<file path="src/rtl/usb_ep_status_pkg.sv">
// rtl/usb_ep_status_pkg.sv - shared encodings and widths for the EP status aux-port initiator
package usb_ep_status_pkg;

  localparam int ADDR_W     = 9;
  localparam int DATA_W     = 16;
  localparam int LEN_W      = 10;
  localparam int CNT_W      = 4;
  localparam int RD_LAT_DEF = 3;

  localparam logic [2:0] ST_IDLE = 3'd0;
  localparam logic [2:0] ST_REQ  = 3'd1;
  localparam logic [2:0] ST_WAIT = 3'd2;
  localparam logic [2:0] ST_ACK  = 3'd3;
  localparam logic [2:0] ST_CLR  = 3'd4;

  typedef struct packed {
    logic              we;
    logic [ADDR_W-1:0] addr;
    logic [DATA_W-1:0] wdata;
  } bus_req_t;

endpackage

</file>
<file path="src/rtl/usb_ep_status_bus.sv">
// rtl/usb_ep_status_bus.sv - bus-side initiator for the EP status RAM aux port
// Single-word register accesses plus a bulk-clear sequencer for USB bus reset.
module usb_ep_status_bus
  import usb_ep_status_pkg::*;
#(
  parameter int RD_LAT = RD_LAT_DEF
) (
  input  logic              clk,
  input  logic              rst_n,
  input  logic [ADDR_W-1:0] bus_addr,
  input  logic [DATA_W-1:0] bus_wdata,
  input  logic              bus_we,
  input  logic              bus_cyc,
  output logic              bus_ack,
  output logic [DATA_W-1:0] bus_rdata,
  input  logic              clr_start,
  input  logic [ADDR_W-1:0] clr_base,
  input  logic [LEN_W-1:0]  clr_len,
  output logic              clr_busy,
  output logic [ADDR_W-1:0] s_addr_0,
  output logic              s_read_0,
  output logic              s_zero_0,
  output logic              s_write_0,
  output logic [DATA_W-1:0] s_din_0,
  input  logic [DATA_W-1:0] s_dout_3,
  input  logic              s_ready_0
);

  logic [1:0]        r_rst_sync;
  logic              w_run;
  logic [2:0]        r_state;
  bus_req_t          r_req;
  logic [CNT_W-1:0]  r_cnt;
  logic [ADDR_W-1:0] r_ptr;
  logic [LEN_W-1:0]  r_rem;
  logic [DATA_W-1:0] r_rdata;

  // Reset asserts asynchronously; release is held off two clocks
  always_ff @(posedge clk or negedge rst_n) begin
    if (!rst_n) r_rst_sync <= 2'b00;
    else        r_rst_sync <= {r_rst_sync[0], 1'b1};
  end

  assign w_run = r_rst_sync[1];

  always_ff @(posedge clk or negedge rst_n) begin
    if (!rst_n) begin
      r_state <= ST_IDLE;
      r_req   <= '0;
      r_cnt   <= '0;
      r_ptr   <= '0;
      r_rem   <= '0;
      r_rdata <= '0;
    end else if (w_run) begin
      case (r_state)
        ST_IDLE: begin
          // A clear takes precedence; a concurrent bus_cyc stays pending
          if (clr_start && (clr_len != '0)) begin
            r_ptr   <= clr_base;
            r_rem   <= clr_len;
            r_state <= ST_CLR;
          end else if (bus_cyc) begin
            r_req.we    <= bus_we;
            r_req.addr  <= bus_addr;
            r_req.wdata <= bus_wdata;
            r_state     <= ST_REQ;
          end
        end
        ST_REQ: begin
          if (s_ready_0) begin
            if (r_req.we) begin
              r_state <= ST_ACK;
            end else begin
              r_cnt   <= CNT_W'(RD_LAT - 1);
              r_state <= ST_WAIT;
            end
          end
        end
        ST_WAIT: begin
          if (r_cnt == '0) begin
            r_rdata <= s_dout_3;
            r_state <= ST_ACK;
          end else begin
            r_cnt <= r_cnt - 1'b1;
          end
        end
        ST_ACK: begin
          r_state <= ST_IDLE;
        end
        ST_CLR: begin
          if (s_ready_0) begin
            r_ptr <= r_ptr + 1'b1;
            r_rem <= r_rem - 1'b1;
            if (r_rem == LEN_W'(1)) r_state <= ST_IDLE;
          end
        end
        default: r_state <= ST_IDLE;
      endcase
    end
  end

  assign bus_ack   = (r_state == ST_ACK);
  assign bus_rdata = r_rdata;
  assign clr_busy  = (r_state == ST_CLR);
  assign s_zero_0  = 1'b0;
  assign s_read_0  = (r_state == ST_REQ) && !r_req.we;
  assign s_write_0 = ((r_state == ST_REQ) && r_req.we) || (r_state == ST_CLR);
  assign s_addr_0  = (r_state == ST_CLR) ? r_ptr :
                     (r_state == ST_REQ) ? r_req.addr : '0;
  assign s_din_0   = ((r_state == ST_REQ) && r_req.we) ? r_req.wdata : '0;

endmodule

</file>
<file path="config.mk">
export PLATFORM = asap7
export DESIGN_NAME = usb_ep_status_bus
export DESIGN_NICKNAME = d
export VERILOG_FILES = /design/src/rtl/usb_ep_status_pkg.sv /design/src/rtl/usb_ep_status_bus.sv
export SDC_FILE = /design/constraint.sdc
export NUM_CORES = 1
export LEC_CHECK = 0
export BUFFER_PORTS_ARGS = -buffer_cell BUFx2_ASAP7_75t_R
export CORE_AREA = 1 1 16.5 16.7
export CORNER = BC
export CTS_CLUSTER_SIZE = 8
export DETAILED_ROUTE_END_ITERATION = 8
export DIE_AREA = 0 0 17.5 17.7
export GPL_ROUTABILITY_DRIVEN = 0
export PLACE_DENSITY_LB_ADDON = 0.2
export SYNTH_ARGS = -nofsm -noshare
export SYNTH_HDL_FRONTEND = slang
export SYNTH_SLANG_ARGS = --single-unit
</file>
<file path="constraint.sdc">
# times in ps, capacitances in fF
create_clock -name clk -period 410 [get_ports clk]
set_input_delay 123 -clock clk [delete_from_list [all_inputs] [get_ports clk]]
set_output_delay 123 -clock clk [all_outputs]
set_load 3 [all_outputs]
</file>
== Word-level counts from Yosys, hierarchy flattened ==
Index checks and enable logic that the tools add are counted.

* Add/subtract/negate cells: 3
* Eq/ne operators: 13
* Muxes and demuxes: 21
* Bitwise gates (word level): 1
* Reductions and logical operators: 15

{| class="wikitable"
|+ Operators with widths
! kind !! count
|-
| $mux W9 || 4
|-
| $mux W10 || 2
|-
| $pmux W10 S2 || 1
|-
| $mux W3 || 6
|-
| $pmux W9 S2 || 1
|-
| $mux W16 || 1
|-
| $mux W4 || 3
|-
| $pmux W3 S4 || 1
|-
| $eq A10 B1 Y1 const B || 1
|-
| $ne A2 B2 Y1 const B || 5
|-
| $reduce_bool A10 Y1 || 1
|-
| $sub A10 B1 Y10 const B || 1
|-
| $add A9 B1 Y9 const B || 1
|-
| $pmux W4 S2 || 1
|-
| $reduce_and A4 Y1 || 2
|-
| $eq A3 B2 Y1 const B || 2
|-
| $reduce_and A6 Y1 || 1
|-
| $reduce_and A5 Y1 || 1
|-
| $logic_not A4 Y1 || 1
|-
| $ne A2 B1 Y1 const B || 2
|-
| $reduce_bool A2 Y1 || 2
|-
| $sub A4 B1 Y4 const B || 1
|-
| $eq A3 B1 Y1 const B || 1
|-
| $eq A3 B3 Y1 const B || 1
|-
| 8 further kinds || 10
|}

* Bits in registers: 70
* Bits of input ports: 66

== Longest topological paths before layout ==
* Word-level depth: 4
* Depth in mapped cells: 8

== Worst setup path before layout ==
No wires, ideal clock.

* Kind: register -> output
* Start point: register r_state[2]
* End point: output port s_write_0
* Arrival: 163.6 ps
* Data required time: 287.0 ps
* Path slack: 123.4 ps
* Cell stages (with the launch flop): 7
* Cells stage by stage: DFFASRHQNx1 BUFx3 NAND2x1 OR3x1 BUFx2 BUFx2 NAND2x1

* Cells in the longest elaborated chain, start to end: 3
* Elaborated cells on any way between the ends: 4

{| class="wikitable"
|+ RTL lines
! element !! RTL line !! source
|-
| start: declaration || usb_ep_status_bus.sv:31 || <nowiki>logic [2:0] r_state;</nowiki>
|-
| start signal: assignment || usb_ep_status_bus.sv:48 || <nowiki>r_state <= ST_IDLE;</nowiki>
|-
| start signal: assignment || usb_ep_status_bus.sv:61 || <nowiki>r_state <= ST_CLR;</nowiki>
|-
| start signal: assignment || usb_ep_status_bus.sv:66 || <nowiki>r_state <= ST_REQ;</nowiki>
|-
| $eq A3 B1 Y1 || usb_ep_status_bus.sv:107 || <nowiki>assign s_write_0 = ((r_state == ST_REQ) && r_req.we) || (r_state == ST_CLR);</nowiki>
|-
| $logic_and A1 B1 Y1 || usb_ep_status_bus.sv:107 ||
|-
| $logic_or A1 B1 Y1 * || usb_ep_status_bus.sv:107 ||
|-
| end: declaration || usb_ep_status_bus.sv:23 || <nowiki>output logic s_write_0,</nowiki>
|}

Mark *: on every way between the ends. The rest lies on a longest branch, timed or not.

== Worst setup path after layout ==
* Start point: register r_state[2]
* End point: output port s_din_0[13]

* Cells in the longest elaborated chain, start to end: 3

{| class="wikitable"
|+ RTL lines
! element !! RTL line !! source
|-
| $eq A3 B1 Y1 || usb_ep_status_bus.sv:110 || <nowiki>assign s_din_0 = ((r_state == ST_REQ) && r_req.we) ? r_req.wdata : '0;</nowiki>
|-
| $logic_and A1 B1 Y1 || usb_ep_status_bus.sv:110 ||
|-
| $mux W16 || usb_ep_status_bus.sv:110 ||
|-
| end: declaration || usb_ep_status_bus.sv:24 || <nowiki>output logic [DATA_W-1:0] s_din_0,</nowiki>
|}

Every way passes these cells.

==> reports/results.ini <==
[status]
status = completed

[worst_setup_path]
crit_path_end_kind = output port
slowest_stage = DFFASRHQNx1
worstReg2RegEnd = r_state[2]
arrival_ps = 248
reg2reg_from = r_state[0]
r2r_cells = 6
critPathRequiredTime_ps = 287
startpoint_type = flop
setup.worst_path.class = reg2out
ff2ff_setup_slack_ps = 163
cp_max_fo = 10
path_cells = NAND2x1 > OR3x1 > BUFx3 > NOR2x1 > BUFx2
worst_path_largest_cell_delay_ps = 67

[synth]
synth_top_area_share_pct = 47.05
yosysMostFrequentCell = DFFASRHQNx1
synth_area_leader_cell = DFFASRHQNx1
ys_top_cells_by_count = 70 x DFFASRHQNx1, 52 x OA21x2, 51 x NAND2x1, 46 x INVx1, 28 x AO21x1
ys_warn_count = 1
synth_cells = 393
async_flop_share_pct = 100.0
synth_xor_xnor_area_share_pct = 0.2844
synth_compound_area_share_pct = 25.00
synth.avg_cell_area_sq_um = 0.1435
syn_area_sq_um = 56.40
ys_types = 36
ys_seq_area_share_pct = 47.05
synth_comb_area_leader = compound AO/OA/AOI/OAI gates
netlist_top_cells_area = DFFASRHQNx1 47%, OA21x2 9.4%, NAND2x1 7.9%
synthAdderAreaFrac_pct = 0
synth-seq-cells = 70
ys.flop_type = DFFASRHQNx1
synthSimpleGateAreaFrac_pct = 19.00

[cts]
clkSinkCount = 70
insertion_delay_ps = 47
clk_pin_slew_ps = 17
clockBufferDepth = 2
cts_max_level = 3
ctsHoldBuffers = 0
cts_tree = built
numCtsBuffers = 9
postCtsResizedCells = 0
cts_setup_buffers = 0
clockRootBuffer = BUFx4

[worst_hold_path]
whs_endpoint = r_rst_sync[1]
min_from = r_rst_sync[0]
hold_depth = 1
hp-class = reg2reg

[layout]
areaGrowthSynthToFinish_pct = 24.74
final_nets = 630
seq_area_sq_um = 26.54
n_antenna_cell = 0
multi_input_area_sq_um = 24.98
nFillCells = 1163
final_cells = 681
drive_above_1_share_pct = 35.27
post-route-util_pct = 29.60
stdcell_area_sq_um = 70.35

[timing]
setup_viol = 0
rsz0062_at_grt = no
finalCritPeriodShare_pct = 90.39
setup-tns-final_ps = 0
finalCriticalPeriod_ps = 370.6
fmax_mhz = 2698
tightest_slew_ps = 156.5
relSlewSlack_pct = 51.08
drv_slew = 0
hold_viol = 0
clock_skew_ps = 3.021

[routing]
drt_iter0_markers = 85
wl_mm = 1.381
routedWlPerCell_um = 2.028
first_pass_iters = 4
via_per_inst = 6.211
drc = 0
vias = 4230
ant_nets = 0

[global_routing]
overflow = 0
first_global_vias = 4113
grt_max_degree = 53
grt_pass1_wl_mm = 2.166
track_usage_pct = 5.459

[die]
die_x_um = 17.50
io_pins = 112
initial_core_util_pct = 23.73
die_area_sq_um = 309.8
num_rows = 57
core_region_area_sq_um = 237.7
dieHeight_um = 17.70

[placement]
dp_cells = 667
placed_area_sq_um = 68.79
io_buffers = 110
hpwl_mm = 1.010

[pwr]
ir_drop_uv = 3437
power_leakage_uw = 0.03226
p_per_area_nw_per_um2 = 19560

[flow_run]
maxCapViolCount = 0

logic make-up (layout without fill, tap and decap cells):
group	after synthesis	after routing
flops	70	70
simple gates	117	117
buf+inv	74	178
xor+xnor	1	1
other cells	2	72
compound gates	129	129
critical path, delay by kind of cell (launching register included):
kind	cells	cell delay (ps)
and+or+nand+nor	3	78
buffers and inverters	2	52
DFF	1	67
per-layer routing:
metal  wire [um]  track usage (%)  vias up
M7             0                0        -
M6             0                0        0
M5            79            2.563        0
M4           116            1.999       64
M3           617            9.797      235
M2           569            12.68     2325
M1             -                -     1606
per-stage QoR:
stage                     setup WS [ps]  total power [uW]  hold WS [ps]
after CTS                         38.51              1390         31.45
after global placement            95.77              1208         30.91
final                             39.42              1376         31.29
after detailed placement          93.27              1211         31.29
after global routing              27.45              1432         32.95
after floorplan                   123.4              1062         30.83
power breakdown:
group | internal (uW) | switching [uW] | leakage, uW | total, uW
registers | 417 | 128 | 0.00821 | 545
clock network | 83.6 | 93.9 | 0.00123 | 178
logic | 319 | 334 | 0.0228 | 654
total | 820 | 556 | 0.0323 | 1380
worst max path at each step:
stage | cells after the start | slack, ps | end | startpoint
finish | 5 | 39 | s_din_0[13] | r_state[2]
global route | 5 | 27 | s_din_0[9] | r_state[2]
CTS | 5 | 39 | s_din_0[12] | r_state[2]
detailed placement | 5 | 93 | s_din_0[15] | r_state[2]
global placement | 5 | 96 | s_din_0[7] | r_state[2]
floorplan | 6 | 123 | s_write_0 | r_state[2]
state kept, by name (all words and copies together), names as in the netlist:
signal	count
bus_rdata	16
r_cnt	4
r_ptr	9
r_rem	10
r_req	26
r_rst_sync	2
r_state	3
cells in the final DEF (no fill, tap or decap), drive strengths merged:
cell type / instances
BUF: 127
TIEHI: 71
DFFASRHQN: 70
OA21: 52
NAND2: 52
INV: 51
AO21: 28
NOR2: 21
AO32: 14
AND3: 12
OAI22: 8
OAI21: 8
OR4: 7
AND4: 7
AOI21: 7
OR3: 5
AND2: 5
OR2: 4
AOI22: 4
AO22: 3
OA31: 2
OA211: 2
OR5: 2
AND5: 1
XNOR2: 1
NOR3: 1
OA22: 1
TIELO: 1
cell type report:
class                           instances  share of cell area [%]
Timing Repair Buffer                  116                   12.31
Clock buffer                           11                   1.886
Tie cell                               72                   4.477
Inverter                               48                   3.047
Tap cell                              114                   4.725
Clock inverter                          3                  0.3316
Sequential cell                        70                   37.72
Multi-Input combinational cell        247                   35.50
Note: power is estimated with default switching activity, not from simulation.
